### src/rtl/fifo.sv
// Single-clock synchronous FIFO: circular buffer with registered read data and flags.
// Optional occupancy output enabled by defining FIFO_COUNT_EN.
`timescale 1ns/1ps
module fifo #(
   parameter int unsigned DATA_WIDTH = 32,
   parameter int unsigned DEPTH      = 16
) (
   input  logic                  clk,
   input  logic                  reset,
   input  logic                  wr_en,
   input  logic [DATA_WIDTH-1:0] wr_data,
   input  logic                  rd_en,
   output logic [DATA_WIDTH-1:0] rd_data,
   output logic                  full,
   output logic                  empty
`ifdef FIFO_COUNT_EN
   ,output logic [$clog2(DEPTH):0] count
`endif
);

   localparam int unsigned ADDR_W = $clog2(DEPTH);
   localparam int unsigned CNT_W  = ADDR_W + 1;

   logic [DATA_WIDTH-1:0] mem [DEPTH];

   logic [ADDR_W-1:0]     wr_ptr_q, wr_ptr_d;
   logic [ADDR_W-1:0]     rd_ptr_q, rd_ptr_d;
   logic [CNT_W-1:0]      occ_q, occ_d;
   logic                  full_q, full_d;
   logic                  empty_q, empty_d;
   logic [DATA_WIDTH-1:0] rd_data_q, rd_data_d;
   logic                  wr_ok, rd_ok;

   // Acceptance is judged on the registered flags, so enables never reach the flags combinationally.
   always_comb begin
      wr_ok     = wr_en && !full_q;
      rd_ok     = rd_en && !empty_q;
      wr_ptr_d  = wr_ptr_q;
      rd_ptr_d  = rd_ptr_q;
      occ_d     = occ_q;
      rd_data_d = rd_data_q;

      if (wr_ok) begin
         wr_ptr_d = wr_ptr_q + ADDR_W'(1);
      end
      if (rd_ok) begin
         rd_ptr_d  = rd_ptr_q + ADDR_W'(1);
         rd_data_d = mem[rd_ptr_q];
      end

      unique case ({wr_ok, rd_ok})
         2'b10:   occ_d = occ_q + CNT_W'(1);
         2'b01:   occ_d = occ_q - CNT_W'(1);
         default: occ_d = occ_q;
      endcase

      full_d  = (occ_d == CNT_W'(DEPTH));
      empty_d = (occ_d == '0);
   end

   always_ff @(posedge clk or posedge reset) begin
      if (reset) begin
         wr_ptr_q  <= '0;
         rd_ptr_q  <= '0;
         occ_q     <= '0;
         full_q    <= 1'b0;
         empty_q   <= 1'b1;
         rd_data_q <= '0;
      end else begin
         wr_ptr_q  <= wr_ptr_d;
         rd_ptr_q  <= rd_ptr_d;
         occ_q     <= occ_d;
         full_q    <= full_d;
         empty_q   <= empty_d;
         rd_data_q <= rd_data_d;
      end
   end

   // Storage is deliberately not reset; the pointers alone define which entries are valid.
   always_ff @(posedge clk) begin
      if (wr_ok) begin
         mem[wr_ptr_q] <= wr_data;
      end
   end

   assign rd_data = rd_data_q;
   assign full    = full_q;
   assign empty   = empty_q;
`ifdef FIFO_COUNT_EN
   assign count   = occ_q;
`endif

endmodule

### config.mk
export PLATFORM = ihp-sg13g2
export DESIGN_NAME = fifo
export DESIGN_NICKNAME = d
export VERILOG_FILES = /design/src/rtl/fifo.sv
export SDC_FILE = /design/constraint.sdc
export NUM_CORES = 1
export LEC_CHECK = 0
export CAP_MARGIN = 20
export CORE_ASPECT_RATIO = 1.75
export CORE_UTILIZATION = 55
export DETAILED_ROUTE_END_ITERATION = 10
export DONT_BUFFER_PORTS = 1
export GPL_TIMING_DRIVEN = 0
export PLACE_DENSITY = 0.74
export SLEW_MARGIN = 20
export SYNTH_ARGS = -nofsm -noshare
export SYNTH_HDL_FRONTEND = slang
export SYNTH_SLANG_ARGS = --single-unit
### constraint.sdc
create_clock -name clk -period 1.3 [get_ports clk]
set_input_delay 0.13 -clock clk [delete_from_list [all_inputs] [get_ports clk]]
set_output_delay 0.13 -clock clk [all_outputs]
set_load 0.02 [all_outputs]
==> flow_summary.ini, run 1 <==
[sta]
relSlewSlack_pct = 85.3
drv_fanout = 1
finalHoldViolCount = 0
finalSetupViolations = 256
period_needed_ps = 1460
finalMaxSlewViolations = 0
min_period_over_period_pct = 112
fin_skew_ps = 8.55
layout_setup_ws_ps = -158
max_freq_mhz = 686
tightestPinTransition_ps = 369
rsz0062_at_grt = yes

[synthesis]
ys_ff_latch = 559
synth.area.mux_share_pct = 30.8
syn_inst = 1790
netlist_area_um2 = 47300
synth_comb_area_leader = multiplexers
yosysWarningCount = 1
synth_top_cell_area_share_pct = 58.0
synth_xor_area_share_pct = 0.399
yosys.area_share.simple_pct = 3.33
avgSynthCellArea_um2 = 26.4
ys_seq_area_share_pct = 58.0
synthDistinctLibCells = 31
synth_compound_area_share_pct = 2.11
synth.area.top_cells = dfrbpq_1 58%, mux2_1 23%, mux4_1 5.6%, mux2_2 2.3%, nor2_1 1.8%
yosys.area.top_type = dfrbpq_1

[placement]
place_hpwl_mm = 80.2
dp_slack_ps = -1290
place_congestion = 0.461
port_buffers = 0

[hold_path]
hold_path.class = in -> reg

[route]
wirelength_mm = 122
avgRoutedWirePerCell_um = 45.7
num_vias = 18300
first_iter_violations = 1477
ant_nets = 0
dr.pass1.iters = 4
avgViaCountPerCell = 6.84
drcViolationCount = 0

[power]
irDropWorstVdd_v = 0.0265
powerDensity_nw_per_um2 = 1270
p_leak_nw = 2090
power_mw = 81.0

[setup_path]
worstPathMaxFanout = 8
r2r_slack_ps = -160
startpoint_type = register
crit_path_end_kind = register
crit_arrival_ps = 1660
criticalPathCategory = reg -> reg
critPathRequiredTime_ps = 1500

[final_layout]
num-nets-final = 2704
antenna_cells = 0
fillers = 2890
area_delta_synth_final_pct = 34.7
layout-drive-gt1-share_pct = 19.0
post-route-util_pct = 74.6

[floorplan]
die_area_um2 = 108000
die_h_um = 423
taps = 0
rows = 102
initial_core_util_pct = 55.4
core_um2 = 85300
io-pin-count = 70
die_w_um = 257

[global_routing]
grt.overflow.total = 0
grtUsageTotal_pct = 13.2
grt_max_degree = 17
grt_pass1_wl_mm = 156
antenna_found_initial = 0
grt_pass1_vias = 17700

[cts]
cts_buffers = 87
cts_tree = built
clk_pin_slew_ps = 30
numClockSinks = 559
htree_levels = 4
cts_root_buf = buf_16
insertion_delay_ps = 330
cts_buffer_depth = 3

[run_status]
outcome = finished, violations left
violations = fanout limit, setup timing

[flow_run]
cap_violations = 0
## metal layers
metal / global-route usage [%] / vias up / wire [µm]
Metal4: 2.33 / 10 / 12800
Metal3: 17.3 / 959 / 42700
Metal5: 0 / - / 5
Metal1: - / 8246 / -
Metal2: 35.1 / 9106 / 66800
## logic make-up (layout without fill, tap and decap cells)
kind of cell	Yosys count	in the layout
flops	559	559
mux	719	719
other cells	1	512
buf+inv	214	590
simple gates	191	191
compound gates	93	93
xor+xnor	13	13
## sequential cells by signal, summed over array words and instances, names as in the netlist
name,count
rd_ptr_q,4
wr_ptr_q,4
empty,1
occ_q,5
mem,512
full,1
rd_data,32
## layout by cell type (no fill, tap or decap), types with 4 or more instances in the layout
cell type / n
mux4_1: 70
buf_1: 187
buf_8: 104
xnor2_1: 10
mux2_2: 54
tiehi: 512
o21ai_1: 28
dfrbpq_1: 556
nor2_2: 26
mux2_1: 595
inv_1: 10
buf_2: 33
a21oi_1: 29
a221oi_1: 26
nand3_1: 5
or2_1: 4
nand2b_1: 5
nor2_1: 94
buf_4: 28
nor4_1: 10
a22oi_1: 7
nand2_1: 8
nor4_2: 23
buf_16: 226
## synth_stat cells, drive strengths merged
| master | instances |
|---|---|
| mux4 | 70 |
| mux2 | 649 |
| nor2 | 120 |
| dfrbpq | 559 |
| tiehi | 1 |
| o21ai | 28 |
| xnor2 | 10 |
| nand2b | 8 |
| nor2b | 3 |
| a21oi | 32 |
| and2 | 2 |
| nor4 | 33 |
| xor2 | 3 |
| inv | 9 |
| buf | 205 |
| a22oi | 7 |
| nand4 | 1 |
| nand2 | 11 |
| nand3 | 5 |
| a221oi | 26 |
| nand3b | 1 |
| and3 | 1 |
| nor3 | 2 |
| or2 | 4 |
## critical path, stage by stage (launching register included)
cell and delay [ps]:
dfrbpq_1 170, buf_2 150, buf_1 240, buf_2 220, o21ai_1 90, nor4_1 190
a221oi_1 150, a21oi_1 110
## layout make-up
class / instances / area, µm² / area share, %
multi-input combinational: 1016 / 17700 / 27.8
inverter: 9 / 49.0 / 0.0770
clock buffer: 97 / 4400 / 6.91
sequential: 559 / 27400 / 43.0
clock inverter: 1 / 5.44 / 0.00855
buffer: 205 / 4220 / 6.64
tie: 512 / 3720 / 5.84
timing repair buffer: 278 / 6180 / 9.70
## final timing paths
kind                        startpoint          end  cells after the start
min in group asynchronous        reset  wr_ptr_q[2]                      2
hold reg to reg            mem[12][20]  mem[12][20]                      1
setup reg to reg           rd_ptr_q[3]   rd_data[3]                      7
setup / recovery           rd_ptr_q[3]   rd_data[3]                      7
hold / removal              wr_data[6]   mem[14][6]                      2
max in group asynchronous        reset  wr_ptr_q[3]                      4
## through the flow
stage          TNS, ps  cell area [µm²]  instances  hold slack (ps)
2_1_floorplan        0            51000       2301              269
3_5_place_dp   -233740            52000       2446              309
3_3_place_gp    -37130            51000       2301              282
4_1_cts          -2640            61000       2605             15.3
5_1_grt         -32110            63600       2677             28.3
6_report         -6260            63600       2677             76.9
## timing repair
action | 4_1_cts | 5_1_grt
hold endpoints to repair | 3 | 0
setup buffers | 59 | 76
hold buffers | 2 | 0
setup endpoints to repair | 497 | 463
pin swaps | 34 | 43
resized for setup | 479 | 154
## power breakdown
part | internal, mW | switching (mW) | total, mW
Clock | 10.8 | 5.50 | 16.3
Combinational | 15.8 | 10.6 | 26.4
Sequential | 34.7 | 3.60 | 38.3
Total | 61.3 | 19.7 | 81.0
Power figures use the tool's default switching activity.
==> inputs of run 2 (changes only) <==
- ABC_AREA: unset -> 1
==> flow_summary.ini, run 2 <==
[synthesis]
ys.flop_type = dfrbpq_1
synth.area.top_cells = dfrbpq_1 58%, o21ai_1 11%, nand2_1 9.4%, nand3_1 4.9%, nand2b_1 3.8%
netlist_area_um2 = 46900
yosysMostFrequentCell = nand2_1
synth_commonest_cells = 605 x nand2_1, 572 x o21ai_1, 559 x dfrbpq_1, 254 x nand3_1, 195 x nand2b_1
ys_seq_area_share_pct = 58.4
synthDistinctLibCells = 29
avgSynthCellArea_um2 = 16.8
ys_ff_latch = 559
yosys.area.top_type = dfrbpq_1
synth_top_cell_area_share_pct = 58.4
yosysWarningCount = 1
syn_inst = 2794

[final_layout]
seq_area_um2 = 27400
fillers = 1937
post-route-util_pct = 86.3
max_flop_register = mem
finalNonFillerCells = 3897
final_common_cell = o21ai_1
num-nets-final = 3924
stdcell_area_um2 = 72600
layout-drive-gt1-share_pct = 24.3
area_delta_synth_final_pct = 54.7
final_cell_mix = 572 x o21ai_1, 556 x dfrbpq_1, 512 x tiehi, 376 x buf_16, 366 x nand2_1
antenna_cells = 0
largest_reg_flops = 512
multi_input_area_um2 = 17800

[power]
p_leak_nw = 1700
powerDensity_nw_per_um2 = 1300
irDropWorstVdd_v = 0.0449

[floorplan]
die_h_um = 421
die_area_um2 = 108000
taps = 0
rows = 101
io-pin-count = 70
core_um2 = 84100
initial_core_util_pct = 55.8
die_w_um = 256

[setup_path]
crit_path_end_kind = register
timing.rr.end = rd_data[15]
critPathTopFamily = simple AND/OR/NAND/NOR gates
cp.buffers_inverters = 7
crit_arrival_ps = 2100
slowest_delay_ps = 300
criticalPathCategory = reg -> reg
cp_cell_sequence = buf_8 > buf_1 > nand2_2 > inv_4 > buf_16 > buf_16 > buf_4 > buf_16 > nand2_1 > nand3_1 > nand3_1 > and2_2 > a21oi_2
startpoint_type = register
rr_worst_depth = 13
r2r_slack_ps = -580
crit_slowest_cell = nand3_1
critPathRequiredTime_ps = 1520
path_common_cell = buf_16
worstPathMaxFanout = 8
r2r_start = rd_ptr_q[0]

[route]
ant_nets = 0
wirelength_mm = 228
dr.pass1.iters = 6
wl_metal3_mm = 74.9
first_iter_violations = 6189
routedLengthmetal2_mm = 83.3
num_vias = 32700
avgViaCountPerCell = 8.40
drcViolationCount = 0
avgRoutedWirePerCell_um = 58.4
wl_metal4_mm = 65.0

[cts]
insertion_delay_ps = 360
cts_buffer_depth = 3
cts_tree = built
cts_buffers = 87
numClockSinks = 559
cts_hold_buf = 1
cts_root_buf = buf_16
clk_pin_slew_ps = 30
htree_levels = 4

[sta]
finalHoldViolCount = 0
fin_skew_ps = 33.9
hold_ws_ps = 74.3
max_freq_mhz = 531
layout_setup_ws_ps = -583
drv_fanout = 1
tightestPinTransition_ps = 422
relSlewSlack_pct = 83.2
rsz0062_at_grt = yes
finalSetupViolations = 549
finalMaxSlewViolations = 0
min_period_over_period_pct = 145
period_needed_ps = 1880

[placement]
port_buffers = 0
dp_slack_ps = -1240
place_congestion = 0.549
dp.cells = 3553
placed_cell_area_um2 = 52400
place_hpwl_mm = 122

[hold_path]
hp-start = wr_data[25]
hold-path-endpoint = mem[14][25]
hold_path.class = in -> reg
min_delay_path_depth = 2

[global_routing]
grt_max_degree = 17
grt_pass1_wl_mm = 243
grt.overflow.total = 0
grt_pass1_vias = 25400
antenna_found_initial = 0
grtUsageTotal_pct = 21.4

[run_status]
violations = fanout limit, setup timing
outcome = finished, violations left

[flow_run]
cap_violations = 0
==> run 2: cell count changes after synthesis, sizes merged, moves of 54 or more <==
cell,before,now
nand2b,8,195
mux4,70,0
nand2,11,615
o21ai,28,572
mux2,649,0
nand3,5,254
inv,9,63
a21oi,32,111
nor2,120,59
==> run 2: worst max-delay path by stage <==
stage                     depth (start not counted)  slack [ps]     endpoint        start
after floorplan                                   1         140        empty        reset
after global placement                            8        -480   rd_data[8]  rd_ptr_q[0]
after detailed placement                         13       -1240  rd_data[14]  rd_ptr_q[1]
final                                            13        -580  rd_data[15]  rd_ptr_q[0]
after CTS                                        12        -190  rd_data[15]  rd_ptr_q[0]
after global routing                             15        -550  rd_data[18]  rd_ptr_q[0]
==> run 2: metal layers <==
layer	share of wire (%)	up-vias	global-route usage, %
Metal1	-	11600	-
Metal2	37	15200	51.0
Metal3	33	5095	25.5
Metal4	29	840	12.7
Metal5	2.0	-	0.145
==> run 2: where the power goes <==
| group | switching (mW) | total (mW) | internal, mW |
|---|---|---|---|
| Sequential | 4.57 | 38.6 | 34.0 |
| Clock | 6.16 | 17.0 | 10.8 |
| Combinational | 22.5 | 39.1 | 16.6 |
| Total | 33.2 | 94.7 | 61.4 |
==> run 2: layout make-up <==
class / count / share of cell area, %
plain buffers: 235 / 8.72
clock buffers: 97 / 6.06
flip-flops and latches: 559 / 37.7
tie cells: 512 / 5.12
inverters: 63 / 0.550
clock inverters: 1 / 0.00750
repair buffers: 508 / 17.3
multi-input cells: 1922 / 24.5
==> run 2: what timing repair did <==
action | in CTS | in global routing
endpoints found under the hold margin | 1 | 1
setup buffers | 123 | 143
resized for setup | 1073 | 516
pin swaps | 117 | 95
setup endpoints to repair | 550 | 547
==> run 2: kinds of logic after synthesis <==
kind of cell	after synthesis	synth area share [%]
simple gates	1138	19.6
compound gates	775	15.6
flops	559	58.4
buf+inv	312	6.10
xor+xnor	9	0.279
other cells	1	0.0155
==> run 2: per-stage QoR <==
stage / power (mW) / TNS (ps)
global route: 95.0 / -148660
floorplan: 48.0 / 0
detailed placement: 58.5 / -210390
CTS: 82.8 / -29570
global placement: 56.0 / -48860
finish: 94.7 / -127060
==> inputs of run 3 (changes only) <==
--- a/config.mk
+++ b/config.mk
@@ -8,5 +8,4 @@
 export ABC_AREA = 1
 export CAP_MARGIN = 20
-export CORE_ASPECT_RATIO = 1.75
 export CORE_UTILIZATION = 55
 export DETAILED_ROUTE_END_ITERATION = 10
==> constraint.sdc (replaced) <==
create_clock -name clk -period 1.3 [get_ports clk]
set_input_delay 0.325 -clock clk [delete_from_list [all_inputs] [get_ports clk]]
set_output_delay 0.325 -clock clk [all_outputs]
set_load 0.02 [all_outputs]
==> flow_summary.ini, run 3 (synthesis gave the netlist of run 2 again) <==
[run_status]
outcome = finished, violations left
violations = fanout limit, setup timing

[final_layout]
max_flop_register = mem
stdcell_area_um2 = 64900
post-route-util_pct = 77.5
layout-drive-gt1-share_pct = 16.6
multi_input_area_um2 = 16900
area_delta_synth_final_pct = 38.3
seq_area_um2 = 27400
antenna_cells = 0
largest_reg_flops = 512
finalNonFillerCells = 3759
final_common_cell = nand2_1
fillers = 2946
num-nets-final = 3786
final_cell_mix = 577 x nand2_1, 572 x o21ai_1, 554 x dfrbpq_1, 512 x tiehi, 254 x nand3_1

[cts]
cts_tree = built
numClockSinks = 559
cts_root_buf = buf_16
cts_buffers = 87
htree_levels = 4
insertion_delay_ps = 350
cts_buffer_depth = 3
clk_pin_slew_ps = 30

[power]
powerDensity_nw_per_um2 = 1310
pwr-share-comb_pct = 36.6
power_frac_seq_pct = 43.9
p_leak_nw = 1860
swShare_pct = 31.9
p_clk_share_pct = 19.5
irDropWorstVdd_v = 0.0514
internal_power_mw = 57.9
power_switching_mw = 27.1

[floorplan]
initial_core_util_pct = 56.0
die_h_um = 327
die_area_um2 = 107000
taps = 0
die_w_um = 327
core_um2 = 83700
rows = 76
io-pin-count = 70

[global_routing]
antenna_found_initial = 0
grt_pass1_wl_mm = 222
grt_max_degree = 17
grt_pass1_vias = 23900
grtUsageTotal_pct = 19.5
grt.overflow.total = 0

[placement]
place_congestion = 0.510
placed_cell_area_um2 = 52400
port_buffers = 0
dp_slack_ps = -1480
dp.cells = 3553
place_hpwl_mm = 123

[setup_path]
startpoint_type = register
criticalPathCategory = reg -> reg
rr_worst_depth = 11
worstPathMaxFanout = 8
crit_slowest_cell = dfrbpq_2
crit_arrival_ps = 1810
slowest_delay_ps = 230
critPathRequiredTime_ps = 1530
cp_cell_sequence = inv_2 > nor2_2 > buf_8 > buf_16 > buf_8 > buf_16 > nand2_1 > nand3_1 > nand3_1 > a21oi_2 > a21o_1
crit_path_end_kind = register

[sta]
finalMaxSlewViolations = 0
max_freq_mhz = 635
min_period_over_period_pct = 121
relSlewSlack_pct = 77.9
finalSetupViolations = 183
drv_fanout = 1
tightestPinTransition_ps = 554
finalHoldViolCount = 0
fin_skew_ps = 17.9
period_needed_ps = 1580
layout_setup_ws_ps = -275
rsz0062_at_grt = yes

[route]
wirelength_mm = 182
ant_nets = 0
avgRoutedWirePerCell_um = 48.4
first_iter_violations = 3546
avgViaCountPerCell = 7.33
dr.pass1.iters = 5
num_vias = 27600
drcViolationCount = 0

[flow_run]
cap_violations = 0

[hold_path]
hold_path.class = in -> reg
min_delay_path_depth = 2
[run 3: cell types whose count changed in the layout (fill, tap and decap cells not counted), sizes merged]
cell,previous run,this run
buf,839,702
dlygate4sd3,1,0
[run 3: worst paths after layout]
check | startpoint | to | slack (ps)
worst min-delay path | wr_data[24] | mem[0][24] | 220
max in group asynchronous | reset | rd_data[28] | 170
worst max register to register | rd_ptr_q[1] | rd_data[12] | -280
min in group asynchronous | reset | rd_ptr_q[1] | 310
worst min register to register | mem[0][19] | mem[0][19] | 290
worst max-delay path | rd_ptr_q[1] | rd_data[12] | -280
[run 3: metrics by stage]
stage / power [mW] / TNS [ps] / hold slack [ps]
after CTS: 78.7 / -1400 / 172
after floorplan: 48.0 / 0 / 265
after detailed placement: 58.0 / -237190 / 279
after global placement: 55.3 / -28840 / 275
final: 85.0 / -9030 / 220
after global routing: 86.5 / -19950 / 135
[run 3: timing repair]
action,4_1_cts,5_1_grt
pin swaps,67,86
cloned,0,0
hold endpoints to repair,0,0
setup buffers,34,87
endpoints found under the setup margin,562,391
gates resized for setup,635,331
hold buffers,0,0
[run 3: cell type report]
| class | instances | share of cell area, % |
|---|---|---|
| Sequential cell | 559 | 42.2 |
| Multi-Input combinational cell | 1922 | 26.1 |
| Timing Repair Buffer | 362 | 11.6 |
| Buffer | 243 | 6.97 |
| Clock buffer | 97 | 6.78 |
| Tie cell | 512 | 5.73 |
| Inverter | 63 | 0.604 |
| Clock inverter | 1 | 0.00839 |
[run 3: critical path: cells and delay by family, from the launching register on]
family | cells | cell delay [ps]
and+or+nand+nor | 4 | 460
buffers and inverters | 5 | 480
DFF | 1 | 230
AOI/OAI and AO/OA | 2 | 310
[run 3: metal layers]
metal   vias up  wire length (µm)  track usage, %
Metal1    11300                 -               -
Metal2    12800             69000            41.5
Metal3     3039             73700            31.4
Metal4      418             33400            5.61
Metal5        -              5830           0.942
[run 3: power groups by stage]
stage	clock network, mW	registers, mW	logic [mW]
3_3_place_gp	0	36.7	18.6
4_1_cts	16.1	36.8	25.8
5_1_grt	16.9	37.7	31.9
3_5_place_dp	0	36.9	21.1
2_1_floorplan	0	36.0	12.0
6_report	16.5	37.3	31.1
